File: src/rtl/ssp_pkg.sv
// Shared constants and types for the SSP receive path.
package ssp_pkg;

   localparam int RX_DATA_WIDTH = 8;

   typedef enum logic {
      RX_IDLE  = 1'b0,
      RX_SHIFT = 1'b1
   } rx_state_e;

   function automatic int cnt_width(input int w);
      return (w > 2) ? $clog2(w) : 1;
   endfunction

   localparam int RX_CNT_W = cnt_width(RX_DATA_WIDTH);

endpackage

File: src/rtl/ssp_rx_if.sv
// Receive-FIFO side of the SSP receiver: write strobe, word and status pulses.
interface ssp_rx_if
   import ssp_pkg::*;
#(
   parameter int DATA_WIDTH = RX_DATA_WIDTH
);
   logic                  RxIsFull;
   logic [DATA_WIDTH-1:0] RxData;
   logic                  RxNextWord;
   logic                  RxOverrun;
   logic                  RxFrameErr;
   logic                  RxBusy;

   modport master (
      input  RxIsFull,
      output RxData, RxNextWord, RxOverrun, RxFrameErr, RxBusy
   );

   modport slave (
      output RxIsFull,
      input  RxData, RxNextWord, RxOverrun, RxFrameErr, RxBusy
   );
endinterface

File: src/rtl/ssp_sync.sv
// Multi-stage synchronizer; all bits share the same depth so they stay aligned.
module ssp_sync #(
   parameter int WIDTH  = 1,
   parameter int STAGES = 2
) (
   input  logic             clk,
   input  logic             rst_n,
   input  logic [WIDTH-1:0] din,
   output logic [WIDTH-1:0] dout
);

   logic [WIDTH-1:0] stage_q [STAGES];
   logic [WIDTH-1:0] stage_d [STAGES];

   always_comb begin
      stage_d[0] = din;
      for (int i = 1; i < STAGES; i++) begin
         stage_d[i] = stage_q[i-1];
      end
   end

   always_ff @(posedge clk or negedge rst_n) begin
      if (!rst_n) begin
         for (int i = 0; i < STAGES; i++) begin
            stage_q[i] <= '0;
         end
      end else begin
         stage_q <= stage_d;
      end
   end

   assign dout = stage_q[STAGES-1];

endmodule

File: src/rtl/ssp_rx.sv
// SSP receiver: oversamples the serial line in PCLK, deserializes MSB-first
// frames and writes completed words to the receive FIFO.
//
//   state    | meaning
//   ---------+-----------------------------------------------------------
//   RX_IDLE  | waiting for FSS on a serial-clock falling edge
//   RX_SHIFT | collecting bits; cnt_q is the number of bits still to come
module ssp_rx
   import ssp_pkg::*;
#(
   parameter int DATA_WIDTH  = RX_DATA_WIDTH,
   parameter int SYNC_STAGES = 2
) (
   input  logic     PCLK,
   input  logic     CLEAR_B,
   input  logic     SSPCLKIN,
   input  logic     SSPFSSIN,
   input  logic     SSPRXD,
   ssp_rx_if.master fifo
);

   localparam int CNT_W = cnt_width(DATA_WIDTH);
   localparam logic [CNT_W-1:0] CNT_LAST = CNT_W'(DATA_WIDTH - 1);

   logic [2:0] sync_out;
   logic       sclk_s, fss_s, rxd_s;
   logic       samp;

   ssp_sync #(
      .WIDTH  (3),
      .STAGES (SYNC_STAGES)
   ) u_sync (
      .clk   (PCLK),
      .rst_n (CLEAR_B),
      .din   ({SSPCLKIN, SSPFSSIN, SSPRXD}),
      .dout  (sync_out)
   );

   assign {sclk_s, fss_s, rxd_s} = sync_out;

   rx_state_e             state_q, state_d;
   logic                  sclk_prev_q, sclk_prev_d;
   logic [CNT_W-1:0]      cnt_q, cnt_d;
   logic [DATA_WIDTH-2:0] shift_q, shift_d;
   logic [DATA_WIDTH-1:0] data_q, data_d;
   logic                  next_q, next_d;
   logic                  ovr_q, ovr_d;
   logic                  ferr_q, ferr_d;
   logic [DATA_WIDTH-1:0] word;

   // Falling edge of the synced serial clock: one PCLK per serial period.
   assign samp = sclk_prev_q & ~sclk_s;
   assign word = {shift_q, rxd_s};

   always_comb begin
      state_d     = state_q;
      sclk_prev_d = sclk_s;
      cnt_d       = cnt_q;
      shift_d     = shift_q;
      data_d      = data_q;
      next_d      = 1'b0;
      ovr_d       = 1'b0;
      ferr_d      = 1'b0;
      if (samp) begin
         case (state_q)
            RX_IDLE: begin
               if (fss_s) begin
                  state_d = RX_SHIFT;
                  cnt_d   = CNT_LAST;
                  shift_d = '0;
               end
            end
            RX_SHIFT: begin
               if (cnt_q != '0) begin
                  if (fss_s) begin
                     ferr_d  = 1'b1;
                     shift_d = '0;
                     cnt_d   = CNT_LAST;
                  end else begin
                     shift_d = word[DATA_WIDTH-2:0];
                     cnt_d   = cnt_q - CNT_W'(1);
                  end
               end else begin
                  if (!fifo.RxIsFull) begin
                     data_d = word;
                     next_d = 1'b1;
                  end else begin
                     ovr_d = 1'b1;
                  end
                  // FSS overlapping the LSB starts the next frame with no gap.
                  shift_d = '0;
                  if (fss_s) begin
                     cnt_d = CNT_LAST;
                  end else begin
                     state_d = RX_IDLE;
                  end
               end
            end
            default: state_d = RX_IDLE;
         endcase
      end
   end

   always_ff @(posedge PCLK or negedge CLEAR_B) begin
      if (!CLEAR_B) begin
         state_q     <= RX_IDLE;
         sclk_prev_q <= 1'b0;
         cnt_q       <= '0;
         shift_q     <= '0;
         data_q      <= '0;
         next_q      <= 1'b0;
         ovr_q       <= 1'b0;
         ferr_q      <= 1'b0;
      end else begin
         state_q     <= state_d;
         sclk_prev_q <= sclk_prev_d;
         cnt_q       <= cnt_d;
         shift_q     <= shift_d;
         data_q      <= data_d;
         next_q      <= next_d;
         ovr_q       <= ovr_d;
         ferr_q      <= ferr_d;
      end
   end

   assign fifo.RxData     = data_q;
   assign fifo.RxNextWord = next_q;
   assign fifo.RxOverrun  = ovr_q;
   assign fifo.RxFrameErr = ferr_q;
   assign fifo.RxBusy     = (state_q == RX_SHIFT);

endmodule

File: src/flat_wrapper.sv
// flat-port wrapper written by rule: the top's interface ports become plain ports
module ssp_rx_flat import ssp_pkg::*;
#(
   parameter int DATA_WIDTH  = RX_DATA_WIDTH,
   parameter int SYNC_STAGES = 2
)
  (PCLK, CLEAR_B, SSPCLKIN, SSPFSSIN, SSPRXD, fifo_RxIsFull, fifo_RxData, fifo_RxNextWord, fifo_RxOverrun, fifo_RxFrameErr, fifo_RxBusy);
  ssp_rx_if #(.DATA_WIDTH(DATA_WIDTH)) fifo_i ();
  input  logic PCLK;
  input  logic CLEAR_B;
  input  logic SSPCLKIN;
  input  logic SSPFSSIN;
  input  logic SSPRXD;
  input wire logic [$bits(fifo_i.RxIsFull)-1:0] fifo_RxIsFull;
  output wire logic [$bits(fifo_i.RxData)-1:0] fifo_RxData;
  output wire logic [$bits(fifo_i.RxNextWord)-1:0] fifo_RxNextWord;
  output wire logic [$bits(fifo_i.RxOverrun)-1:0] fifo_RxOverrun;
  output wire logic [$bits(fifo_i.RxFrameErr)-1:0] fifo_RxFrameErr;
  output wire logic [$bits(fifo_i.RxBusy)-1:0] fifo_RxBusy;
  assign fifo_i.RxIsFull = fifo_RxIsFull;
  assign fifo_RxData = fifo_i.RxData;
  assign fifo_RxNextWord = fifo_i.RxNextWord;
  assign fifo_RxOverrun = fifo_i.RxOverrun;
  assign fifo_RxFrameErr = fifo_i.RxFrameErr;
  assign fifo_RxBusy = fifo_i.RxBusy;
  ssp_rx #(.DATA_WIDTH(DATA_WIDTH), .SYNC_STAGES(SYNC_STAGES)) u_core (.PCLK(PCLK), .CLEAR_B(CLEAR_B), .SSPCLKIN(SSPCLKIN), .SSPFSSIN(SSPFSSIN), .SSPRXD(SSPRXD), .fifo(fifo_i));
endmodule
File: config.mk
export PLATFORM = asap7
export DESIGN_NAME = ssp_rx_flat
export DESIGN_NICKNAME = d
export VERILOG_FILES = /design/src/rtl/ssp_pkg.sv /design/src/rtl/ssp_rx_if.sv /design/src/rtl/ssp_sync.sv /design/src/rtl/ssp_rx.sv /design/src/flat_wrapper.sv
export SDC_FILE = /design/constraint.sdc
export NUM_CORES = 1
export LEC_CHECK = 0
export BUFFER_PORTS_ARGS = -buffer_cell BUFx4_ASAP7_75t_R
export CORE_MARGIN = 2
export CORE_UTILIZATION = 60
export CORNER = BC
export CTS_CLUSTER_SIZE = 16
export DETAILED_ROUTE_END_ITERATION = 12
export GPL_ROUTABILITY_DRIVEN = 0
export GPL_TIMING_DRIVEN = 0
export PLACE_DENSITY = 0.92
export SYNTH_ARGS = -nofsm -noshare
export SYNTH_HDL_FRONTEND = slang
export SYNTH_SLANG_ARGS = --single-unit
File: constraint.sdc
# times in ps, capacitances in fF
create_clock -name PCLK -period 447 [get_ports PCLK]
set_clock_uncertainty 10 [all_clocks]
set_input_delay 22.35 -clock PCLK [delete_from_list [all_inputs] [get_ports PCLK]]
set_output_delay 22.35 -clock PCLK [all_outputs]
set_load 0.5 [all_outputs]
======== Yosys cells after proc, flatten, opt, wreduce, memory -nomap -nowiden ========
Index checks and enable logic that the tools add are counted.
operators by class
  eq/ne operators ......................... 1
  reductions and logical operators ........ 3
  muxes and demuxes ....................... 22
  add/sub/neg operators ................... 1
  bitwise operators ....................... 5
operators with widths
  operator                                          number
  two-way mux 7 bit                                 3
  case mux 7 bit (2 select lines)                   1
  two-way mux 1 bit                                 13
  two-way mux 3 bit                                 3
  case mux 3 bit (2 select lines)                   1
  inverter 1 bit                                    4
  AND reduction 4 bit                               1
  nonzero test 3 bit                                1
  subtractor 3 x 1 -> 3 bit, second input constant  1
  != test 2 bit, second input constant              1
  case mux 1 bit (2 select lines)                   1
  AND reduction 2 bit                               1
  AND 1 bit                                         1
word-level totals
  logic and storage cells ................. 42
  input bits .............................. 6
  output and inout bits ................... 12
  bits in registers ....................... 29

======== Logic depth before layout (Yosys ltp) ========
Gate-level depths: netlist of the first run.
  depth in word-level cells ............... 4
  depth in mapped cells ................... 5
  gate-level depth less buffers ........... 3

======== Hierarchy ========
A second synthesis of the first run with hierarchy kept.
second synthesis, totals
  cell total of the unflattened synthesis .. 110
  area, all modules ....................... 18.327 um^2
modules (own cells, without submodules)
  module    instances  cells each  area each (um^2)  seq. area each (um^2)
  ssp_rx    1          97          15.571            8.719
  ssp_sync  1          13          2.756             2.274

======== Worst setup path after synthesis of the first run ========
OpenSTA, ideal clock, no wires.
  kind .................................... register to register
  from .................................... register u_core.cnt_q[0]
  to ...................................... register u_core.shift_q[0]
  library setup time ...................... 15.4 ps
  cell stages (with the launch flop) ...... 5
  data arrival time ....................... 133.7 ps
  buffers on the path ..................... 1
  data required time ...................... 421.6 ps
  clock period less this slack ............ 159.1 ps
  path slack .............................. 287.9 ps
  cell sequence ........................... DFFASRHQNx1 AND3x4 OR3x1 BUFx3 OAI22x1
between the ends
  cells in the longest elaborated chain, start to end .. 3
RTL lines
  what                             line           RTL
  start, declared                  ssp_rx.sv:43   logic [CNT_W-1:0] cnt_q, cnt_d;
  start signal, assigned           ssp_rx.sv:117  cnt_q <= cnt_d;
  nonzero test 3 bit               ssp_rx.sv:74   if (cnt_q != '0) begin
  two-way mux 7 bit                ssp_rx.sv:74
  case mux 7 bit (2 select lines)  ssp_rx.sv:65   case (state_q)
  end signal, assigned             ssp_rx.sv:118  shift_q <= shift_d;
  end, declared                    ssp_rx.sv:44   logic [DATA_WIDTH-2:0] shift_q, shift_d;
Every way passes these cells.
A chain may end at the register's enable or synchronous reset.

======== Worst setup path after layout of the first run ========
  from .................................... register u_core.cnt_q[0]
  to ...................................... register u_core.shift_q[1]
Same word-level chain as after synthesis.

==> results of run 1 <==
## per-layer routing
layer  global-route usage (%)  vias up  share of wire (%)
M7                          0        -                  0
M6                          0        0                  0
M5                       2.06        0                3.1
M4                       1.87       14                8.0
M3                       8.63       75                 51
M2                       9.41      701                 37
M1                          -      509                  -
## synth_stat cells (2+ instances only)
master	n	area, um2
DFFASRHQNx1	29	11.0
OA21x2	8	0.816
OR5x1	8	0.933
AND3x1	3	0.262
BUFx2	3	0.219
OAI22x1	7	1.02
OR4x1	10	1.02
AO21x1	2	0.175
OR3x1	2	0.175
INVx2	2	0.117
BUFx3	4	0.350
OR2x2	2	0.175
INVx1	27	1.18
## logic make-up (layout without fill, tap and decap cells)
| logic type | after synthesis | after routing |
|---|---|---|
| buffers and inverters | 39 | 73 |
| and+or+nand+nor | 31 | 31 |
| other | 1 | 29 |
| DFF | 29 | 29 |
| AOI/OAI and AO/OA | 22 | 22 |
## worst reg2reg max path, delay by kind of cell (launching register included)
family	cells	stage delay, ps
flip-flops	1	59
AND/OR/NAND/NOR	2	54
buffers and inverters	1	21
AO/OA/AOI/OAI	1	15
## power by group
group	switching [uW]	total, uW	leakage (uW)	internal (uW)
Clock	31.7	81.6	0.000750	49.9
Combinational	40.9	97.4	0.00722	56.5
Sequential	15.4	123	0.00320	108
## sequential cells by signal (all words and copies together), names as in the netlist
register                cells
u_core.u_sync.dout          3
u_core.sclk_prev_q          1
u_core.fifo.RxFrameErr      1
u_core.u_sync.stage_d       3
u_core.cnt_q                3
u_core.fifo.RxData          8
u_core.shift_q              7
u_core.fifo.RxNextWord      1
u_core.fifo.RxOverrun       1
u_core.fifo.RxBusy          1
## cell usage in the layout, fill, tap and decap left out, types with 2 or more instances in the layout
| master | n |
|---|---|
| BUFx2 | 17 |
| INVx1 | 27 |
| OR4x1 | 10 |
| OR3x1 | 2 |
| INVx2 | 2 |
| OAI22x1 | 7 |
| BUFx4 | 17 |
| OR5x1 | 8 |
| TIEHIx1 | 29 |
| OA21x2 | 8 |
| AND3x1 | 3 |
| BUFx3 | 4 |
| OR2x2 | 2 |
| AO21x1 | 2 |
| BUFx8 | 2 |
| DFFASRHQNx1 | 29 |
## stage by stage
step                      power (uW)  hold slack, ps  worst slack, ps
after floorplan                  185           -4.55              288
after global placement           219            18.7              283
after detailed placement         222            18.7              280
after CTS                        304           0.986              277
after global routing             313           0.100              273
final                            302            2.20              275
## worst max-delay path by stage
stage | start | to | slack (ps) | cells past startpoint
2_1_floorplan | u_core.cnt_q[0]$_DFFE_PN0P_ | u_core.shift_q[0]$_DFFE_PN0P_ | 288 | 4
3_3_place_gp | u_core.cnt_q[0]$_DFFE_PN0P_ | u_core.shift_q[3]$_DFFE_PN0P_ | 283 | 4
3_5_place_dp | u_core.cnt_q[0]$_DFFE_PN0P_ | u_core.shift_q[4]$_DFFE_PN0P_ | 280 | 4
4_1_cts | u_core.cnt_q[0]$_DFFE_PN0P_ | u_core.shift_q[3]$_DFFE_PN0P_ | 277 | 4
5_1_grt | u_core.cnt_q[0]$_DFFE_PN0P_ | u_core.shift_q[2]$_DFFE_PN0P_ | 273 | 4
6_report | u_core.cnt_q[0]$_DFFE_PN0P_ | u_core.shift_q[1]$_DFFE_PN0P_ | 275 | 4
## cell type report
cell class / count / area share (%)
Sequential cell: 29 / 43.6
Multi-Input combinational cell: 53 / 24.7
Timing Repair Buffer: 26 / 9.48
Inverter: 30 / 5.49
Tie cell: 29 / 5.03
Tap cell: 40 / 4.62
Clock buffer: 8 / 3.76
Buffer: 9 / 3.29
## what timing repair did
item	CTS	global route
hold endpoints to repair	33	0
hold buffers	9	0
setup buffers	0	0
==> flow_summary.toml, run 1 <==
[status]
status = "complete, no violations"

[sta]
tns_ps = 0
max_freq_ghz = 5.82
hold_violations = 0
setup_viol = 0
period_share_pct = 38.5
slew_headroom_pct = 72.6
fin_crit_ps = 172
tightest_slew_ps = 87.7
drv_slew = 0
rsz0062_at_grt = "false"

[route]
routed_via_density = 5.80
route.m4.wl_um = 26
routed_wl_um = 326
wl_m3_um = 166
drc = 0
drt_iter0_drc = 60
postRouteAntennaNets = 0
num_vias = 1299
wl_m2_um = 122
dr.pass1.iters = 2
wl_per_cell_um = 1.46

[logic_synthesis]
synth_xor_area_share_pct = 0
synth-compound-area-share_pct = 14.1
ys.flop_type = "DFFASRHQNx1"
yosysWarnings = 1
synth-simple-area-share_pct = 18.0
synth_comb_area_leader = "simple AND/OR/NAND/NOR gates"
syn_area_um2 = 19.5
synth_seq_area_share_pct = 56.4
synth_fa_ha_area_share_pct = 0
synth-seq-cells = 29
async_reset_ff_share_pct = 100
synth_cell_types = 28
avgSynthCellArea_um2 = 0.160
synthCells = 122

[floorplanning]
ios = 18
chipWidth_um = 9.70
die_h_um = 9.70
coreArea_um2 = 30.3
start_util_pct = 64.3
num_rows = 20
dieArea_um2 = 94.1

[finish]
fin_cells = 224
regArea_um2 = 11.0
drive_gt1_share_pct = 34.2
antenna_cells = 0
multiInputGateArea_um2 = 6.24
fill_cells = 118
design_area_um2 = 25.2
final_nets = 189
syn_to_final_growth_pct = 29.4
fin_util_pct = 83.2

[worst_setup_path]
crit_type = "flop to flop"
timing.rr.start = "u_core.cnt_q[0]$_DFFE_PN0P_"
path_cells = "AND3x4 > OR3x1 > BUFx3 > OAI22x1"
r2r_setup_slack_ps = 275
crit_family = "flip-flops"
path_buf_inv = 1
worstReg2RegEnd = "u_core.shift_q[1]$_DFFE_PN0P_"
cp_slowest_cell = "DFFASRHQNx1"
end_kind = "flop"
cpPeakStageDelay_ps = 59
arrival_ps = 184
cp-start-kind = "flop"
ff2ff_path_depth = 4
cp_data_required_time_ps = 459
crit_path_max_fanout = 7

[clocking]
cts_tree = "built"
path_clk_slew_ps = 20
cts_resized = 0
cts.sinks = 29
cts_root_buf = "BUFx2"
clk_latency_ps = 36
cts_max_level = 2
cts-buffers-inserted = 5
cts_buffer_depth = 2

[placement]
placed_cells = 207
place_hpwl_um = 252
post_dp_cell_area_um2 = 23.6
portBuffers = 17

[grt]
grt_pass1_vias = 1223
grt_max_degree = 30
grt_usage_pct = 4.48
grt.overflow.total = 0
grt_first_pass_wirelength_um = 564

[pwr]
p_per_area_mw_per_mm2 = 12000
vdd_drop_max_mv = 7.54
p_leak_uw = 0.0112

[worst_hold_path]
hp-class = "primary input to flop"
min-delay-start = "SSPRXD"
holdPathStages = 3
hold_end = "u_core.u_sync.stage_d[0]$_DFF_PN0_"

[run]
maxCapViolCount = 0
Power figures use the tool's default switching activity.
==> run 2: changes to the inputs <==
- CORE_UTILIZATION: 60 -> 52
- PLACE_DENSITY: 0.92 -> 0.86
- clock period: 447 -> 155 ps (I/O delays scaled with it)
==> run 2 against run 1 <==
  * The flow now finishes with violations (setup timing)
  * Wire length is 7.4% higher
  * Register-to-register slack worse by 280 ps
  * Critical path depth stayed put
  * Clock power is 110% higher
  * Die area is 8.9% higher
  * Sequential power grew to 2.8 times the previous value
  * Sequential cell count stayed put
  * First-iteration DRC count is 43% lower
  * Via count is 6.1% higher
  * Critical endpoint is now u_core.shift_q[5]$_DFFE_PN0P_
  * Largest power group unchanged
==> flow_summary.toml, run 2 (synthesis gave the netlist of run 1 again) <==
[floorplanning]
coreArea_um2 = 35.9
num_rows = 22
start_util_pct = 54.3
ios = 18
die_h_um = 10.1
dieArea_um2 = 102
chipWidth_um = 10.1

[finish]
final_nets = 201
fill_cells = 174
drive_gt1_share_pct = 37.6
antenna_cells = 0
largest_reg_flops = 8
syn_to_final_growth_pct = 33.7
multiInputGateArea_um2 = 6.24
fin_cells = 238
regArea_um2 = 11.0
fin_util_pct = 72.6
layout_common_cells = "29 x DFFASRHQNx1, 29 x TIEHIx1, 27 x INVx1, 23 x BUFx2, 17 x BUFx4"

[sta]
max_freq_ghz = 6.25
period_share_pct = 103
hold_violations = 0
rsz0062_at_grt = "true"
finalWorstSetupSlack_ps = -4.88
tightest_slew_ps = 94.2
fin_crit_ps = 160
fin_hold_ws_ps = 0.203
tns_ps = -38.5
setup_viol = 13
drv_slew = 0
slew_headroom_pct = 70.6

[placement]
place_hpwl_um = 243
portBuffers = 17
placed_cells = 211

[route]
drt_iter0_drc = 34
routed_wl_um = 350
dr.pass1.iters = 2
wl_per_cell_um = 1.47
num_vias = 1378
routed_via_density = 5.79
drc = 0
postRouteAntennaNets = 0

[worst_setup_path]
crit_type = "flop to flop"
path_cells = "AND3x4 > OR3x1 > BUFx6f > OAI22x1"
cp_slowest_cell = "DFFASRHQNx1"
crit_family = "flip-flops"
crit_path_max_fanout = 7
cp-start-kind = "flop"
cp_data_required_time_ps = 166
cpPeakStageDelay_ps = 54
arrival_ps = 171
path_buf_inv = 1
end_kind = "flop"

[grt]
grt_usage_pct = 4.38
grt_pass1_vias = 1297
grt_first_pass_wirelength_um = 575
grt_max_degree = 30
grt.overflow.total = 0

[worst_hold_path]
hp-class = "primary input to asynchronous set/reset pin"

[clocking]
cts-buffers-inserted = 5
clk_latency_ps = 35
cts_root_buf = "BUFx2"
cts_tree = "built"
path_clk_slew_ps = 18
cts.sinks = 29
cts_buffer_depth = 2
cts_max_level = 2

[pwr]
p_leak_uw = 0.0119
p_per_area_mw_per_mm2 = 32000
p_total_uw = 835
vdd_drop_max_mv = 9.84

[run]
maxCapViolCount = 0

[status]
violations = "setup timing"
status = "complete, but fails checks"
-- run 2: changes by cell type in the layout (fill, tap and decap cells not counted) --
cell	previous run	this run
BUFx2	17	23
BUFx3	4	8
BUFx6f	1	3
BUFx8	2	0
-- run 2: layer usage --
layer	global-route usage, %	wire length (um)	vias to the layer above
M7	0	0	-
M4	2.17	35	13
M6	0	0	0
M1	-	-	531
M3	8.77	183	68
M2	8.93	120	766
M5	1.53	10	0
-- run 2: path summary, 6_finish.rpt --
check                                                    from                                  to  slack [ps]  cells after the start
min                                                   CLEAR_B      u_core.fifo.RxBusy$_DFFE_PN0P_         0.2                      3
max                               u_core.cnt_q[2]$_DFFE_PN0P_       u_core.shift_q[5]$_DFFE_PN0P_          -5                      4
max reg2reg                       u_core.cnt_q[2]$_DFFE_PN0P_       u_core.shift_q[5]$_DFFE_PN0P_          -5                      4
max in group asynchronous                             CLEAR_B   u_core.fifo.RxData[2]$_DFFE_PN0P_         111                      3
min reg2reg                u_core.u_sync.stage_d[0]$_DFF_PN0_     u_core.u_sync.dout[0]$_DFF_PN0_          21                      1
min in group PCLK                                      SSPRXD  u_core.u_sync.stage_d[0]$_DFF_PN0_          12                      5
-- run 2: layout make-up --
type	count	area share [%]
sequential	29	42.2
buffer	9	3.75
inverter	30	5.31
multi-input combinational	53	23.9
tap	44	4.92
clock buffer	6	2.29
tie	29	4.87
timing repair buffer	38	12.8
-- run 2: power breakdown --
| group | internal, uW | switching [uW] | total, uW |
|---|---|---|---|
| logic | 183 | 129 | 312 |
| clock network | 86.7 | 86.2 | 173 |
| registers | 311 | 39.4 | 350 |
| total | 580 | 255 | 835 |
-- run 2: stage by stage --
stage / worst slack [ps] / instance area [um2]
final: -4.88 / 26.1
after global routing: -5.82 / 26.1
after CTS: -4.11 / 25.8
after detailed placement: -6.61 / 23.8
after global placement: -4.84 / 23.8
after floorplan: 0.368 / 20.8
-- run 2: timing repair --
item,CTS,global route
endpoints found under the setup margin,16,15
setup buffers,2,1
pin swaps,9,0
resized for setup,2,2
gates cloned,0,1
hold endpoints to repair,34,1
hold buffers,16,1
-- run 2: worst register-to-register path, delay by kind of cell, from the launching register on --
kind | cells | stage delay (ps)
DFF | 1 | 54
and+or+nand+nor | 2 | 52
buffers and inverters | 1 | 17
AOI/OAI and AO/OA | 1 | 12
==> run 3: changes to the inputs <==
==> constraint.sdc (replaced) <==
# times in ps, capacitances in fF
create_clock -name PCLK -period 155 [get_ports PCLK]
set_clock_uncertainty 10 [all_clocks]
set_input_delay 15.5 -clock PCLK [delete_from_list [all_inputs] [get_ports PCLK]]
set_output_delay 15.5 -clock PCLK [all_outputs]
set_load 0.5 [all_outputs]
==> run 3 against run 2 <==
  * The flow still finishes with violations (setup timing)
  * Utilization shrank 0.37 points
  * Sequential cell count is the same
  * Final area shrank 0.50%
  * Hold slack gained 5.7 ps
  * Global-route usage shrank 0.085 points
  * Critical endpoint unchanged
  * Largest cell class unchanged
  * Largest power group unchanged
==> flow_summary.toml, run 3 (synthesis gave the netlist of run 1 again) <==
[grt]
grt.overflow.total = 0
grt_first_pass_wirelength_um = 567
grt_usage_pct = 4.30
grt_pass1_vias = 1280
grt_max_degree = 30

[clocking]
path_clk_slew_ps = 18
clk_latency_ps = 35
cts_root_buf = "BUFx2"
cts_max_level = 2
cts-buffers-inserted = 5
cts_tree = "built"
cts.sinks = 29
cts_buffer_depth = 2

[finish]
syn_to_final_growth_pct = 33.1
design_area_um2 = 25.9
multiInputGateArea_um2 = 6.24
drive_gt1_share_pct = 36.6
layout_common_cells = "29 x DFFASRHQNx1, 29 x TIEHIx1, 27 x INVx1, 19 x BUFx2, 17 x BUFx4"
regArea_um2 = 11.0
final_nets = 198
fill_cells = 176
largest_reg_flops = 8
antenna_cells = 0
fin_util_pct = 72.2

[worst_setup_path]
cp_data_required_time_ps = 166
crit_path_max_fanout = 7
end_kind = "flop"
crit_type = "flop to flop"
arrival_ps = 170
cp-start-kind = "flop"

[route]
drt_iter0_drc = 41
wl_m3_um = 174
routed_via_density = 5.90
wl_m2_um = 124
postRouteAntennaNets = 0
routed_wl_um = 345
drc = 0
dr.pass1.iters = 2
route.m4.wl_um = 33
wl_per_cell_um = 1.47
num_vias = 1386
top_layer_used = "M5"

[placement]
pre_cts_slack_ps = -6.61
place_hpwl_um = 243
post_dp_cell_area_um2 = 23.8
portBuffers = 17

[floorplanning]
ios = 18
start_util_pct = 54.3
dieArea_um2 = 102
chipWidth_um = 10.1
die_h_um = 10.1
coreArea_um2 = 35.9
num_rows = 22

[sta]
slew_headroom_pct = 69.4
finalWorstSetupSlack_ps = -4.40
max_freq_ghz = 6.27
setup_viol = 13
drv_slew = 0
hold_violations = 0
period_share_pct = 103
tightest_slew_ps = 98.0
rsz0062_at_grt = "true"
fin_crit_ps = 159

[pwr]
vdd_drop_max_mv = 11.8
p_per_area_mw_per_mm2 = 32300
p_leak_uw = 0.0119

[run]
maxCapViolCount = 0

[status]
status = "complete, but fails checks"
violations = "setup timing"

[worst_hold_path]
hp-class = "primary input to asynchronous set/reset pin"
run 3: per-layer routing:
layer / GRT usage, % / up-vias
M1: - / 525
M2: 8.96 / 769
M3: 8.50 / 75
M4: 2.01 / 17
M5: 1.53 / 0
M6: 0 / 0
M7: 0 / -
run 3: final cells by class:
type	instances	area share [%]
timing repair buffer	35	12.0
multi-input combinational	53	24.1
clock buffer	6	2.30
sequential	29	42.4
tie	29	4.89
buffer	9	3.99
tap	44	4.95
inverter	30	5.40
run 3: final timing paths:
path,start,to,slack [ps],depth (start not counted)
worst max-delay path,u_core.cnt_q[2]$_DFFE_PN0P_,u_core.shift_q[5]$_DFFE_PN0P_,-4,4
worst min-delay path,CLEAR_B,u_core.fifo.RxBusy$_DFFE_PN0P_,6,3
worst max register to register,u_core.cnt_q[2]$_DFFE_PN0P_,u_core.shift_q[5]$_DFFE_PN0P_,-4,4
worst min register to register,u_core.u_sync.stage_d[0]$_DFF_PN0_,u_core.u_sync.dout[0]$_DFF_PN0_,21,1
max in group asynchronous,CLEAR_B,u_core.cnt_q[0]$_DFFE_PN0P_,102,3
min in group PCLK,SSPRXD,u_core.u_sync.stage_d[0]$_DFF_PN0_,8,4
run 3: per-stage QoR:
stage | setup TNS, ps | power [uW] | instances | hold WS (ps)
3_5_place_dp | -87.0 | 643 | 211 | 11.8
4_1_cts | -31.9 | 836 | 232 | 6.79
3_3_place_gp | -64.0 | 635 | 211 | 11.8
5_1_grt | -59.1 | 871 | 235 | 5.62
2_1_floorplan | 0 | 536 | 150 | -11.4
6_report | -33.6 | 839 | 235 | 5.91
run 3: worst max-delay path: stages, from the launching register on:
cell	delay (ps)
DFFASRHQNx1	54
AND3x4	28
OR3x1	23
BUFx6f	17
OAI22x1	11
run 3: power by group:
part           total, uW  switching, uW  internal [uW]  leakage [uW]
clock                172           85.8           86.7      0.000446
combinational        316            130            186       0.00830
sequential           351           39.9            311       0.00320
run 3: repair_timing:
item / 4_1_cts / 5_1_grt
pin swaps: 9 / 0
setup buffers: 2 / 2
resized for setup: 2 / 4
hold buffers: 13 / 0
endpoints found under the setup margin: 16 / 16
cloned: 0 / 1
endpoints found under the hold margin: 33 / 0
